===== src/rtl/catch_game_ctrl_pkg.sv =====
// Shared definitions for the catch game round sequencer.
//   game_state_t : FSM state encodings (also exported on game_state for display)
//   P_NONE/P1/P2 : player / glove identifiers as seen on ball_state
//   ball_owner   : maps a raw ball_state to a player id (3 reads as in the air)
package catch_game_ctrl_pkg;

  typedef enum logic [2:0] {
    S_IDLE    = 3'd0,
    S_SERVE   = 3'd1,
    S_HELD    = 3'd2,
    S_FLIGHT  = 3'd3,
    S_DROPPED = 3'd4,
    S_OVER    = 3'd5
  } game_state_t;

  localparam logic [1:0] P_NONE = 2'd0;
  localparam logic [1:0] P1     = 2'd1;
  localparam logic [1:0] P2     = 2'd2;

  function automatic logic [1:0] ball_owner(input logic [1:0] bs);
    return (bs == 2'd3) ? P_NONE : bs;
  endfunction

endpackage


===== src/rtl/catch_game_ctrl_tick_gen.sv =====
// Free-running game tick divider, shareable with other game-rate blocks.
//   clk, reset : system clock, synchronous active-high reset
//   tick_c     : one-cycle pulse every DIV cycles, high while the count is 0
module catch_game_ctrl_tick_gen #(
  parameter int unsigned DIV = 210937
) (
  input  logic clk,
  input  logic reset,
  output logic tick_c
);

  localparam int unsigned CW = (DIV > 1) ? $clog2(DIV) : 1;

  logic [CW-1:0] cnt;

  // Down-counter; reset clears it so the first tick follows reset immediately.
  always_ff @(posedge clk) begin
    if (reset)              cnt <= '0;
    else if (cnt == '0)     cnt <= CW'(DIV - 1);
    else                    cnt <= cnt - CW'(1);
  end

  assign tick_c = (cnt == '0);

endmodule


===== src/rtl/catch_game_ctrl.sv =====
// Round sequencer for the two-glove catch game: serves the ball, gates the
// glove catch enables, scores catches and drops, and ends the game.
//   clk, reset             : system clock, synchronous active-high reset
//   start                  : level, begins a game from IDLE or OVER
//   ball_state, ball_y     : ball state machine status (holder, height in mm)
//   can_catch1/can_catch2  : glove catch enables
//   ball_reset             : serve request to the ball state machine
//   catches, drops1/drops2 : scores
//   game_state, game_over  : FSM state for display, high in OVER
module catch_game_ctrl
  import catch_game_ctrl_pkg::*;
#(
  parameter int unsigned TICK_DIV   = 210937,
  parameter int unsigned FLOOR_MM   = 60,
  parameter int unsigned DROP_TICKS = 64,
  parameter int unsigned SELF_TICKS = 128,
  parameter int unsigned MAX_DROPS  = 3
) (
  input  logic        clk,
  input  logic        reset,
  input  logic        start,
  input  logic [1:0]  ball_state,
  input  logic [15:0] ball_y,
  output logic        can_catch1,
  output logic        can_catch2,
  output logic        ball_reset,
  output logic [7:0]  catches,
  output logic [2:0]  drops1,
  output logic [2:0]  drops2,
  output logic [2:0]  game_state,
  output logic        game_over
);

  localparam int unsigned FW = $clog2(SELF_TICKS + 1);
  localparam int unsigned DW = $clog2(DROP_TICKS + 1);

  game_state_t   state, state_n;
  logic [1:0]    holder, holder_n, thrower, thrower_n, owner;
  logic [FW-1:0] flight_cnt, flight_n;
  logic [DW-1:0] floor_cnt, floor_n;
  logic [7:0]    catches_n;
  logic [2:0]    drops1_n, drops2_n, victim_drops;
  logic          can_catch1_n, can_catch2_n, ball_reset_n, game_over_n;
  logic          tick_c;

  catch_game_ctrl_tick_gen #(.DIV(TICK_DIV)) u_tick (
    .clk    (clk),
    .reset  (reset),
    .tick_c (tick_c)
  );

  // State, counters, scores and registered outputs.
  always_ff @(posedge clk) begin
    if (reset) begin
      state      <= S_IDLE;
      holder     <= P_NONE;
      thrower    <= P_NONE;
      flight_cnt <= '0;
      floor_cnt  <= '0;
      catches    <= '0;
      drops1     <= '0;
      drops2     <= '0;
      can_catch1 <= 1'b0;
      can_catch2 <= 1'b0;
      ball_reset <= 1'b0;
      game_over  <= 1'b0;
    end else begin
      state      <= state_n;
      holder     <= holder_n;
      thrower    <= thrower_n;
      flight_cnt <= flight_n;
      floor_cnt  <= floor_n;
      catches    <= catches_n;
      drops1     <= drops1_n;
      drops2     <= drops2_n;
      can_catch1 <= can_catch1_n;
      can_catch2 <= can_catch2_n;
      ball_reset <= ball_reset_n;
      game_over  <= game_over_n;
    end
  end

  // Next state, scoring and next-cycle output values.
  always_comb begin
    state_n      = state;
    holder_n     = holder;
    thrower_n    = thrower;
    flight_n     = flight_cnt;
    floor_n      = floor_cnt;
    catches_n    = catches;
    drops1_n     = drops1;
    drops2_n     = drops2;
    victim_drops = '0;
    owner        = ball_owner(ball_state);

    case (state)
      S_IDLE: begin
        if (start) state_n = S_SERVE;
      end
      S_SERVE: begin
        if (owner != P_NONE) begin
          state_n  = S_HELD;
          holder_n = owner;
        end
      end
      S_HELD: begin
        if (owner != P_NONE) begin
          holder_n = owner;
        end else begin
          state_n   = S_FLIGHT;
          thrower_n = holder;
          flight_n  = '0;
          floor_n   = '0;
        end
      end
      S_FLIGHT: begin
        if (tick_c) begin
          if (flight_cnt < FW'(SELF_TICKS)) flight_n = flight_cnt + FW'(1);
          if (ball_y < 16'(FLOOR_MM)) begin
            if (floor_cnt < DW'(DROP_TICKS)) floor_n = floor_cnt + DW'(1);
          end else begin
            floor_n = '0;
          end
        end
        // A glove closing in the same cycle as the last floor tick still counts.
        if (owner != P_NONE) begin
          state_n  = S_HELD;
          holder_n = owner;
          if (owner != thrower && catches != 8'hFF) catches_n = catches + 8'd1;
        end else if (floor_n == DW'(DROP_TICKS)) begin
          state_n = S_DROPPED;
        end
      end
      S_DROPPED: begin
        // The player who failed to catch (the non-thrower) is charged.
        victim_drops = ((thrower == P1) ? drops2 : drops1) + 3'd1;
        if (thrower == P1) drops2_n = victim_drops;
        else               drops1_n = victim_drops;
        state_n = (victim_drops == 3'(MAX_DROPS)) ? S_OVER : S_SERVE;
      end
      S_OVER: begin
        if (start) begin
          state_n   = S_SERVE;
          catches_n = '0;
          drops1_n  = '0;
          drops2_n  = '0;
        end
      end
      default: state_n = S_IDLE;
    endcase

    ball_reset_n = (state_n == S_SERVE);
    game_over_n  = (state_n == S_OVER);
    can_catch1_n = (state_n == S_FLIGHT) &&
                   ((thrower_n != P1) || (flight_n >= FW'(SELF_TICKS)));
    can_catch2_n = (state_n == S_FLIGHT) &&
                   ((thrower_n != P2) || (flight_n >= FW'(SELF_TICKS)));
  end

  assign game_state = state;

endmodule


===== config.mk =====
export PLATFORM = ihp-sg13g2
export DESIGN_NAME = catch_game_ctrl
export DESIGN_NICKNAME = d
export VERILOG_FILES = /design/src/rtl/catch_game_ctrl_pkg.sv /design/src/rtl/catch_game_ctrl_tick_gen.sv /design/src/rtl/catch_game_ctrl.sv
export SDC_FILE = /design/constraint.sdc
export NUM_CORES = 1
export LEC_CHECK = 0
export BUFFER_PORTS_ARGS = -buffer_cell sg13g2_buf_2
export CAP_MARGIN = 25
export CORE_ASPECT_RATIO = 1.4
export CORE_MARGIN = 25
export CORE_UTILIZATION = 40
export CTS_BUF_LIST = sg13g2_buf_2
export DETAILED_ROUTE_END_ITERATION = 16
export GPL_TIMING_DRIVEN = 0
export HOLD_SLACK_MARGIN = 0.05
export PLACE_DENSITY_LB_ADDON = 0.15
export SYNTH_ARGS = -nofsm -noshare
export SYNTH_HDL_FRONTEND = slang
export SYNTH_SLANG_ARGS = --single-unit

===== constraint.sdc =====
create_clock -name clk -period 2.3 [get_ports clk]
set_input_delay 0.345 -clock clk [delete_from_list [all_inputs] [get_ports clk]]
set_output_delay 0.345 -clock clk [all_outputs]
set_load 0.02 [all_outputs]

# ---- Word level (Yosys, flattened, before mapping)
# Index checks and enable logic that the tools add are counted.
dict set report totals {
  reg_bits 58
  latch_bits 0
  ram_bits 0
  mem_bits_ro 0
  input_bits 21
  wordCells 95
  memories 0
}
dict set report op_classes {
  n_addsub 5
  mul 0
  div_mod_pow 0
  order_cmp 4
  eq_ne 22
  n_shift 0
  muxes 31
  bitwise_logic 0
  n_reduce_logical 19
}
# cell n
set ops {}
lappend ops {{$mux W8} 6}
lappend ops {{$mux W7} 5}
lappend ops {{$pmux W8 S2} 2}
lappend ops {{$mux W3} 10}
lappend ops {{$logic_not A18 Y1} 1}
lappend ops {{$mux W18} 1}
lappend ops {{$sub A18 B1 Y18 const B} 1}
lappend ops {{$add A8 B1 Y8 const B} 2}
lappend ops {{$lt A16 B6 Y1 const B} 1}
lappend ops {{$pmux W3 S5} 1}
lappend ops {{$ne A2 B2 Y1 const B} 7}
lappend ops {{$pmux W7 S2} 1}
lappend ops {{$eq A3 B2 Y1 const B} 4}
lappend ops {{$pmux W3 S2} 2}
lappend ops {{$eq A3 B3 Y1 const B} 3}
lappend ops {{$ge A8 B8 Y1 const B} 1}
lappend ops {{$lt A8 B8 Y1 const B} 1}
lappend ops {{$ne A8 B8 Y1 const B} 1}
lappend ops {{$reduce_bool A2 Y1} 4}
lappend ops {{$add A7 B1 Y7 const B} 1}
lappend ops {{$eq A7 B7 Y1 const B} 1}
lappend ops {{$lt A7 B7 Y1 const B} 1}
lappend ops {{$eq A3 B1 Y1 const B} 2}
lappend ops {{$mux W2} 3}
lappend ops {{13 further kinds} 19}

# ---- Longest topological paths before layout
# Gate-level depths: netlist of the first run.
dict set report logic_depth {
  ltp_word 11
  mapped_depth 8
  ltp_nobuf 6
}

# ---- By module
# From an unflattened synthesis of the first run, not the netlist that was laid out.
dict set report unflattened {
  hier_cells 372
  hier_area_um2 5965.4
}
# mod instances cells_per_inst area_each_um2 seq_area_each_um2
set modules_own_cells {}
lappend modules_own_cells {catch_game_ctrl 1 284 4354.3 1959.6}
lappend modules_own_cells {catch_game_ctrl_tick_gen 1 88 1611.2 881.8}

# ---- Least setup slack after synthesis of the first run
# Ideal clock, no wire load.
dict set report synth_path {
  path_type {input -> register}
  from {input port ball_y[11]}
  to {register ball_reset}
  setup_time_ps 118
  t_arrival_ps 1234
  required_time_ps 2182
  slack_ps 948
  path_stages 6
  path_cell_list {nor4_1 > nand4_1 > nand3_1 > and2_1 > nand3b_1 > and4_1}
}
dict set report synth_via {
  elab_chain_len 9
}
# element line
set synth_lines {}
lappend synth_lines {{start: declaration} catch_game_ctrl.sv:23} ;# input logic [15:0] ball_y,
lappend synth_lines {{$lt A16 B6 Y1} catch_game_ctrl.sv:119} ;# if (ball_y < 16'(FLOOR_MM)) begin
lappend synth_lines {{$mux W7} catch_game_ctrl.sv:119}
lappend synth_lines {{$mux W7} catch_game_ctrl.sv:117} ;# if (tick_c) begin
lappend synth_lines {{$mux W7} catch_game_ctrl.sv:96} ;# case (state)
lappend synth_lines {{$eq A7 B7 Y1} catch_game_ctrl.sv:130} ;# end else if (floor_n == DW'(DROP_TICKS)) begin
lappend synth_lines {{$mux W3} catch_game_ctrl.sv:130}
lappend synth_lines {{$mux W3} catch_game_ctrl.sv:126} ;# if (owner != P_NONE) begin
lappend synth_lines {{$pmux W3 S5} catch_game_ctrl.sv:96}
lappend synth_lines {{$eq A3 B1 Y1} catch_game_ctrl.sv:152} ;# ball_reset_n = (state_n == S_SERVE);
lappend synth_lines {{end signal: assignment} catch_game_ctrl.sv:78} ;# ball_reset <= ball_reset_n;
lappend synth_lines {{end: declaration} catch_game_ctrl.sv:26} ;# output logic ball_reset,
# No other way between the ends. The select of a mux whose other input is x is not followed.
# A chain may end at the register's enable or synchronous reset.

# ---- Worst setup path after layout of the first run
dict set report layout_path {
  from {register u_tick.cnt[0]}
  to {register floor_cnt[2]}
}
dict set report layout_via {
  elab_chain_len 4
}
# element line
set layout_lines {}
lappend layout_lines {{start: declaration} catch_game_ctrl_tick_gen.sv:14} ;# logic [CW-1:0] cnt;
lappend layout_lines {{start signal: assignment} catch_game_ctrl_tick_gen.sv:19} ;# else if (cnt == '0) cnt <= CW'(DIV - 1);
lappend layout_lines {{start signal: assignment} catch_game_ctrl_tick_gen.sv:20} ;# else cnt <= cnt - CW'(1);
lappend layout_lines {{$logic_not A18 Y1} catch_game_ctrl_tick_gen.sv:23} ;# assign tick_c = (cnt == '0);
lappend layout_lines {{$mux W7} catch_game_ctrl.sv:117}
lappend layout_lines {{$mux W7} catch_game_ctrl.sv:96}
lappend layout_lines {{$pmux W7 S2} catch_game_ctrl.sv:96}
lappend layout_lines {{end signal: assignment} catch_game_ctrl.sv:72} ;# floor_cnt <= floor_n;
lappend layout_lines {{end: declaration} catch_game_ctrl.sv:40} ;# logic [DW-1:0] floor_cnt, floor_n;
# No other way between the ends. The select of a mux whose other input is x is not followed.

==> results_dict.tcl, run 1 <==
set metrics [dict create \
    dp_hpwl_um 9330 \
    drc_errors 0 \
    wl_per_cell_um 24.0 \
    p_leak_nw 476 \
    synth_comb_area_leader "simple AND/OR/NAND/NOR gates" \
    use_metal4 0.00251 \
    grt_pass1_wl_um 18700 \
    synth-simple-area-share 0.280 \
    drive_above_1_share 0.127 \
    fin_setup_tns_ns 0 \
    achievable-frequency_ghz 0.574 \
    finalWeightedCongestion 0.477 \
    worstSkewPairLatency_ns 0.34 \
    synth_warnings 1 \
    maxSlewHeadroom 0.771 \
    final_max_slew_viol_count 0 \
    num_tap_cells 0 \
    drt-vias-per-instance 5.91 \
    grtUsagemetal3 0.0772 \
    max-clock-path-buffers 2 \
    worstSetupPathType "reg -> reg" \
    io_buffer_count 38 \
    finalCritPeriodShare 0.757 \
    nFillCells 864 \
    ant_nets 0 \
    crit_path_start_kind "flip-flop" \
    grtUsageTotal 0.0581 \
    die_area_mm2 0.0293 \
    min_path_type "in -> reg" \
    stdcell_count 497 \
    dr.first_iter.drc_count 143 \
    synth_xor_area_frac 0.0350 \
    synth-seq-cells 58 \
    multi_input_area_mm2 0.00275 \
    arrival_ns 1.95 \
    cts.clk_slew.worst_paths_ns 0.06 \
    fin_crit_ns 1.74 \
    crit_path_max_fanout 8 \
    ctsResizeCount 0 \
    antenna_found_initial 0 \
    synth_area_mm2 0.00581 \
    drv_fanout 1 \
    holdBufCountCts 0 \
    syn_to_final_growth_pct 17.8 \
    grt.overflow.total 0 \
    rsz0062_at_grt "no" \
    ff_latch_area_mm2 0.00284 \
    cts.htree.levels 4 \
    syn_inst 367 \
    cts_buffers 17 \
    fp.dieH_um 193 \
    start_util 0.410 \
    wl_um 11900 \
    avgSynthCellArea_um2 15.8 \
    firstDrtPassIters 5 \
    cts_setup_buffers 0 \
    die_w_um 152 \
    fin_nets 514 \
    grtUsagemetal2 0.164 \
    rows 37 \
    core_area_mm2 0.0142 \
    synth.distinct_cells 33 \
    synthMuxAreaShare 0.0284 \
    status "finished, violations left" \
    antenna_cells 0 \
    worst_pin_slew_ns 0.575 \
    placed_cells 474 \
    worstPathRequired_ns 2.51 \
    synth_compound_area_frac 0.130 \
    clock-sinks 58 \
    grt_max_degree 17 \
    hold_violations 0 \
    yosysSeqAreaShare 0.489 \
    violations "fanout limit" \
    io_pins 42 \
    drv_cap 0 \
    vdd.ir_drop.worst_v 0.00298 \
    first_global_vias 2852 \
    busiest_layer "Metal2" \
    power_density_mw_per_mm2 384 \
    end_kind "flip-flop" \
    setup_viol 0 \
    clock_skew_ns 0.0127 \
    vias 2938 \
    cts_tree "done" \
    cts_root_buf "buf_2" \
]
worst max-delay path, stage by stage (launching register included):
cell and delay (ns):
dfrbpq_1 0.22, or4_1 0.22, buf_4 0.10, nor3_2 0.12, buf_1 0.20, and2_1 0.16, buf_2 0.11, buf_1 0.21
a21oi_1 0.12, o21ai_1 0.11, o21ai_1 0.06
path summary, 6_finish.rpt:
kind	from	end	slack, ns	cells past startpoint
min	ball_state[0]	holder[0]$_SDFFE_PP0P_	0.24	3
min reg2reg	u_tick.cnt[3]$_SDFF_PP0_	u_tick.cnt[3]$_SDFF_PP0_	0.31	2
max	u_tick.cnt[0]$_SDFF_PP0_	floor_cnt[2]$_SDFFE_PP0P_	0.56	10
max reg2reg	u_tick.cnt[0]$_SDFF_PP0_	floor_cnt[2]$_SDFFE_PP0P_	0.56	10
layer usage:
layer / vias to the layer above / routed length [µm]
Metal4: 5 / 601
Metal1: 1541 / -
Metal2: 1306 / 6840
Metal3: 86 / 4470
Metal5: - / 23
sequential cells by signal, summed over array words and instances, names as in the netlist, 2 cells and up:
register / flops
floor_cnt: 7
drops1: 3
flight_cnt: 8
thrower: 2
game_state: 3
u_tick.cnt: 18
catches: 8
drops2: 3
holder: 2
Yosys cell counts:
master     n  area [µm²]
a21o_1     2        25.4
a21oi_1   42         381
a221oi_1   2        29.0
a22oi_1    5        54.2
and2_1    10        90.7
and3_1     4        50.8
and4_1     4        58.1
buf_1     12        87.1
buf_2      1        9.07
buf_4      1        14.5
dfrbpq_1  58        2840
inv_1     19         103
mux2_1     8         145
mux2_2     1        20.0
nand2_1   23         167
nand2_2    1        10.9
nand2b_1   5        45.4
nand3_1   10        90.7
nand3b_1   8         102
nand4_1   12         131
nor2_1    33         240
nor2b_1   14         127
nor3_1    24         218
nor3_2     3        49.0
nor4_1     9        98.0
o21ai_1   29         263
or2_1      4        36.3
or3_1      2        25.4
or4_1      5        72.6
or4_2      1        16.3
tiehi      1        7.26
xnor2_1    8         116
xor2_1     6        87.1
per-stage QoR:
step | util | total power, mW | hold slack (ns) | instance area (µm²) | setup WS, ns
5_1_grt | 0.483 | 2.78 | 0.209 | 6840 | 0.394
3_5_place_dp | 0.470 | 2.26 | 0.299 | 6660 | 0.538
3_3_place_gp | 0.464 | 2.23 | 0.294 | 6570 | 0.586
4_1_cts | 0.483 | 2.65 | 0.231 | 6840 | 0.520
2_1_floorplan | - | 2.10 | 0.276 | 6230 | 0.948
6_report | 0.483 | 2.63 | 0.242 | 6840 | 0.559
cells in the final DEF, fill, tap and decap left out, types with 14 or more instances in the layout:
master	netlist	final
inv_1	19	25
nand2_1	23	23
nor3_1	24	24
o21ai_1	29	29
buf_2	1	56
tiehi	1	58
a21oi_1	42	42
nor2b_1	14	14
dfrbpq_1	58	58
nor2_1	33	33
buf_1	12	24
layout make-up:
| type | count | share of cell area |
|---|---|---|
| sequential | 58 | 0.415 |
| multi-input combinational | 275 | 0.402 |
| timing repair buffer | 50 | 0.0631 |
| tie | 58 | 0.0615 |
| clock buffer | 17 | 0.0225 |
| buffer | 14 | 0.0162 |
| inverter | 19 | 0.0151 |
| clock inverter | 6 | 0.00477 |
power by group:
part / switching [mW] / total, mW / internal (mW)
sequential: 0.0755 / 1.64 / 1.57
combinational: 0.347 / 0.598 / 0.251
clock: 0.236 / 0.387 / 0.151
total: 0.659 / 2.63 / 1.97
cell families after synthesis:
logic type             after synthesis
flip-flops                          58
AO/OA/AOI/OAI                       80
other                                1
buffers and inverters               33
multiplexers                         9
XOR/XNOR                            14
AND/OR/NAND/NOR                    172
Note: power is estimated with default switching activity, not from simulation.
==> run 2, diff against run 1 <==
clock period = 1.55 ns   (was 2.3 ns; I/O delays follow)
==> run 2 against run 1 <==
Net effect:
- the flow still finishes with violations (fanout limit)
- combinational power is 61% higher
- utilization is 0.96 points higher
- register-to-register slack worse by 0.47 ns
- cell count is 0.80% higher
- sequential share of layout area is 0.76 points lower
==> results_dict.tcl, run 2 (synthesis results as in run 1) <==
set metrics [dict create \
    status "finished, violations left" \
    violations "fanout limit" \
    rsz0062_at_grt "yes" \
    wl_per_cell_um 23.8 \
    drive_above_1_share 0.158 \
    grt_max_degree 17 \
    hold_violations 0 \
    worstSkewPairLatency_ns 0.33 \
    core_area_mm2 0.0142 \
    r2r_end "flight_cnt[3]$_SDFF_PP0_" \
    clock-sinks 58 \
    end_kind "flip-flop" \
    wl_metal4_um 834 \
    arrival_ns 1.67 \
    worst_pin_slew_ns 0.576 \
    holdBufCountCts 0 \
    drv_cap 0 \
    crit_path_start_kind "flip-flop" \
    dr_wl_metal3_um 4490 \
    r2r-start "u_tick.cnt[0]$_SDFF_PP0_" \
    cts_root_buf "buf_2" \
    grt_pass1_wl_um 18700 \
    num_tap_cells 0 \
    crit_path_max_fanout 8 \
    drt-vias-per-instance 5.84 \
    die_w_um 152 \
    cpMostUsedCell "nor3_2" \
    vdd.ir_drop.worst_v 0.00493 \
    p_leak_nw 472 \
    hold_slack_ns 0.147 \
    slowest_stage "dfrbpq_2" \
    hold_path_startpoint "ball_state[0]" \
    grtUsageTotal 0.0582 \
    reg_top3 "u_tick.cnt (18), catches (8), flight_cnt (8)" \
    hold_depth 3 \
    io_buffer_count 38 \
    crit_chain "or4_1, buf_4, nor3_2, buf_8, nand2_2, nor3_2, nand4_1, mux2_1" \
    achievable-frequency_ghz 0.686 \
    syn_to_final_growth_pct 20.1 \
    final_cell_mix "59 x buf_2, 58 x tiehi, 56 x dfrbpq_1" \
    firstDrtPassIters 4 \
    fp.dieH_um 193 \
    fin_crit_ns 1.46 \
    drc_errors 0 \
    regMostFlops "u_tick.cnt" \
    holdPathEnd "holder[0]$_SDFFE_PP0P_" \
    largest_register_ffs 18 \
    cts.htree.levels 4 \
    max-clock-path-buffers 2 \
    slowest_delay_ns 0.21 \
    dp_hpwl_um 9330 \
    min_path_type "in -> reg" \
    dr.first_iter.drc_count 176 \
    antenna_found_initial 0 \
    first_global_vias 2851 \
    grt.overflow.total 0 \
    finalWeightedCongestion 0.477 \
    maxSlewHeadroom 0.770 \
    cts_buffers 17 \
    reg2reg_slack_ns 0.09 \
    wl_um 11900 \
    layout_commonest_cell "buf_2" \
    ant_nets 0 \
    clock_skew_ns 0.0140 \
    dpl_cell_area_mm2 0.00666 \
    antenna_cells 0 \
    final_max_slew_viol_count 0 \
    start_util 0.410 \
    reg2regPathDepth 8 \
    drv_fanout 1 \
    rows 37 \
    fin_nets 518 \
    io_pins 42 \
    die_area_mm2 0.0293 \
    worstPathRequired_ns 1.76 \
    vias 2927 \
    cts.clk_slew.worst_paths_ns 0.06 \
    worstSetupPathType "reg -> reg" \
    finalCritPeriodShare 0.940 \
    fin_area_mm2 0.00698 \
    power_density_mw_per_mm2 569 \
    setup_viol 0 \
    wl_metal2_um 6540 \
    cts_tree "done" \
    nFillCells 847 \
]
-- run 2: changes by cell type in the layout (fill, tap and decap cells not counted), moves of 2 or more --
cell,previous run,this run
a21oi_2,0,2
dfrbpq_2,0,2
buf_2,56,59
dfrbpq_1,58,56
a21oi_1,42,40
nor4_1,9,7
nor4_2,0,2
buf_1,24,20
buf_8,0,2
buf_4,1,4
-- run 2: through the flow --
| stage | utilization | instances | total power [mW] | setup WS, ns | TNS [ns] |
|---|---|---|---|---|---|
| floorplan | - | 424 | 3.11 | 0.205 | 0 |
| global placement | 0.464 | 462 | 3.31 | -0.164 | -0.455 |
| detailed placement | 0.470 | 474 | 3.36 | -0.212 | -1.71 |
| CTS | 0.487 | 499 | 3.97 | 0.0170 | 0 |
| global route | 0.493 | 501 | 4.21 | -0.0327 | -0.0533 |
| finish | 0.493 | 501 | 3.97 | 0.0928 | 0 |
-- run 2: power by group --
| part | switching [mW] | internal (mW) |
|---|---|---|
| registers | 0.112 | 2.33 |
| logic | 0.527 | 0.436 |
| clock network | 0.344 | 0.224 |
-- run 2: worst max-delay path by stage --
stage | startpoint | end | slack, ns | cells past startpoint
2_1_floorplan | u_tick.cnt[0]$_SDFF_PP0_ | flight_cnt[3]$_SDFF_PP0_ | 0.20 | 7
3_3_place_gp | u_tick.cnt[0]$_SDFF_PP0_ | can_catch1$_SDFF_PP0_ | -0.16 | 7
3_5_place_dp | u_tick.cnt[0]$_SDFF_PP0_ | floor_cnt[2]$_SDFFE_PP0P_ | -0.21 | 10
4_1_cts | u_tick.cnt[0]$_SDFF_PP0_ | floor_cnt[2]$_SDFFE_PP0P_ | 0.02 | 10
5_1_grt | game_state[0]$_SDFF_PP0_ | catches[2]$_SDFFE_PP0P_ | -0.03 | 11
6_report | u_tick.cnt[0]$_SDFF_PP0_ | flight_cnt[3]$_SDFF_PP0_ | 0.09 | 8
-- run 2: layout make-up --
| class | instances | area [µm²] | share of cell area |
|---|---|---|---|
| buffer | 14 | 114 | 0.0164 |
| clock buffer | 17 | 154 | 0.0221 |
| clock inverter | 6 | 32.7 | 0.00468 |
| inverter | 19 | 103 | 0.0148 |
| multi-input combinational | 275 | 2790 | 0.400 |
| sequential | 58 | 2840 | 0.408 |
| tie | 58 | 421 | 0.0603 |
| timing repair buffer | 54 | 517 | 0.0741 |
-- run 2: critical path: cells and delay by family (launching register included) --
kind	cells	cell delay [ns]
muxes	1	0.16
and+or+nand+nor	5	0.76
DFF	1	0.21
buffers and inverters	2	0.22
-- run 2: what timing repair did --
item                                    CTS  global route
setup buffers                             2             2
endpoints found under the setup margin   26            12
pin swaps                                 4             6
gates resized for setup                  10            13
-- run 2: routing by layer --
layer / global-route usage / up-vias / part of all wire
Metal2: 0.164 / 1284 / 0.55
Metal5: 0 / - / 0.0037
Metal1: - / 1550 / -
Metal4: 0.00298 / 3 / 0.070
Metal3: 0.0773 / 90 / 0.38
==> run 3, diff against run 2 <==
clock period = 1.57 ns   (was 1.55 ns; I/O delays follow)
==> run 3 against run 2 <==
Net effect:
- the run still ends with fanout limit unresolved
- worst setup slack better by 0.011 ns
- first-iteration DRC count is 5.1% higher
- combinational power rose by 5%
- flip-flop and latch count unchanged
- clock power about the same
- non-clock buffer count is 6 higher
- routed wire length rose by 1.1%
- clock-buffer cell count unchanged
- register-to-register slack about the same
- die area did not move
- maximum frequency down 0.61%
- power rose by 0.32%
- critical path type unchanged
- largest cell class unchanged
- highest routed layer is now Metal4
==> results_dict.tcl, run 3 (synthesis results as in run 1) <==
set metrics [dict create \
    cts.clk_slew.worst_paths_ns 0.06 \
    reg2regPathDepth 10 \
    drv_fanout 1 \
    final_cell_mix "60 x buf_2, 58 x tiehi, 55 x dfrbpq_1" \
    hold_slack_ns 0.138 \
    achievable-frequency_ghz 0.682 \
    largest_register_ffs 18 \
    arrival_ns 1.68 \
    vdd.ir_drop.worst_v 0.00445 \
    first_global_vias 2867 \
    drv_cap 0 \
    firstDrtPassIters 4 \
    placed_cells 474 \
    cts_root_buf "buf_2" \
    fp.dieH_um 193 \
    p_leak_nw 469 \
    fin_crit_ns 1.47 \
    io_buffer_count 38 \
    antenna_found_initial 0 \
    reg_top3 "u_tick.cnt (18), catches (8), flight_cnt (8)" \
    slowest_delay_ns 0.21 \
    dpl_cell_area_mm2 0.00666 \
    wl_per_cell_um 23.7 \
    cts_tree "done" \
    grt_pass1_wl_um 18800 \
    dp_hpwl_um 9330 \
    fin_area_mm2 0.00701 \
    core_area_mm2 0.0142 \
    status "finished, violations left" \
    wl_um 12000 \
    hold_violations 0 \
    grtUsageTotal 0.0583 \
    end_kind "flip-flop" \
    grt_max_degree 17 \
    worstPathRequired_ns 1.78 \
    worstSetupPathType "reg -> reg" \
    hold_path_startpoint "ball_state[0]" \
    holdPathEnd "holder[0]$_SDFFE_PP0P_" \
    crit_chain "or4_1, buf_4, nor3_2, buf_8, and2_1, buf_2, buf_4, a21oi_1, o21ai_1, o21ai_1" \
    regMostFlops "u_tick.cnt" \
    crit_path_start_kind "flip-flop" \
    clock_skew_ns 0.0152 \
    clock-sinks 58 \
    io_pins 42 \
    start_util 0.410 \
    antenna_cells 0 \
    max-clock-path-buffers 2 \
    r2r-start "u_tick.cnt[0]$_SDFF_PP0_" \
    slowest_stage "dfrbpq_2" \
    fin_nets 524 \
    path_delay_family "buffers and inverters" \
    cts_buffers 17 \
    reg2reg_slack_ns 0.10 \
    ant_nets 0 \
    drive_above_1_share 0.158 \
    fin_setup_tns_ns 0 \
    violations "fanout limit" \
    num_tap_cells 0 \
    dr.first_iter.drc_count 185 \
    cp.buffers_inverters 4 \
    stdcell_count 507 \
    min_path_type "in -> reg" \
    finalWeightedCongestion 0.477 \
    drt-vias-per-instance 5.80 \
    cts.htree.levels 4 \
    drc_errors 0 \
    power_density_mw_per_mm2 568 \
    vias 2939 \
    maxSlewHeadroom 0.766 \
    worst_pin_slew_ns 0.588 \
    die_w_um 152 \
    final_max_slew_viol_count 0 \
    layout_commonest_cell "buf_2" \
    grt.overflow.total 0 \
    syn_to_final_growth_pct 20.7 \
    rsz0062_at_grt "yes" \
    die_area_mm2 0.0293 \
    setup_viol 0 \
    crit_path_max_fanout 8 \
    rows 37 \
    finalCritPeriodShare 0.934 \
    hold_depth 3 \
    worstSkewPairLatency_ns 0.34 \
    r2r_end "floor_cnt[2]$_SDFFE_PP0P_" \
]
## run 3: area by class of cell
type,count,area (µm²)
clock inverter,6,32.7
sequential,58,2850
tie,58,421
fill,850,7150
clock buffer,17,154
buffer,14,114
timing repair buffer,60,553
inverter,19,103
multi-input combinational,275,2790
## run 3: worst reg2reg max path, delay by kind of cell (launching register included)
family | cells | stage delay (ns)
buffers and inverters | 4 | 0.46
and+or+nand+nor | 3 | 0.44
AOI/OAI and AO/OA | 3 | 0.24
DFF | 1 | 0.21
## run 3: per-stage QoR
step | setup WS (ns) | total power, mW | util
2_1_floorplan | 0.225 | 3.07 | -
3_3_place_gp | -0.144 | 3.27 | 0.464
3_5_place_dp | -0.192 | 3.31 | 0.470
4_1_cts | 0.00307 | 3.92 | 0.488
5_1_grt | -0.0125 | 4.21 | 0.495
6_report | 0.104 | 3.98 | 0.495
## run 3: per-layer routing
layer | routed length [µm] | part of all wire | vias to the layer above | track usage
Metal5 | 0 | 0 | - | 0
Metal4 | 649 | 0.054 | 0 | 0.00345
Metal1 | - | - | 1562 | -
Metal3 | 4510 | 0.38 | 84 | 0.0773
Metal2 | 6870 | 0.57 | 1293 | 0.164
## run 3: worst max path at each step
stage | slack (ns) | from | depth (start not counted) | endpoint
2_1_floorplan | 0.22 | u_tick.cnt[0]$_SDFF_PP0_ | 7 | flight_cnt[3]$_SDFF_PP0_
3_3_place_gp | -0.14 | u_tick.cnt[0]$_SDFF_PP0_ | 7 | can_catch1$_SDFF_PP0_
3_5_place_dp | -0.19 | u_tick.cnt[0]$_SDFF_PP0_ | 10 | floor_cnt[2]$_SDFFE_PP0P_
4_1_cts | 0.003 | u_tick.cnt[0]$_SDFF_PP0_ | 10 | floor_cnt[2]$_SDFFE_PP0P_
5_1_grt | -0.01 | game_state[0]$_SDFF_PP0_ | 11 | catches[2]$_SDFFE_PP0P_
6_report | 0.10 | u_tick.cnt[0]$_SDFF_PP0_ | 10 | floor_cnt[2]$_SDFFE_PP0P_
## run 3: timing repair
action	CTS	global route
setup endpoints to repair	23	16
resized for setup	8	14
pin swaps	5	6
setup buffers	6	4
gates cloned	0	0
hold buffers	0	0
## run 3: where the power goes
group          internal, mW  switching (mW)
combinational         0.461           0.545
sequential             2.30           0.110
clock                 0.221           0.347
total                  2.98            1.00
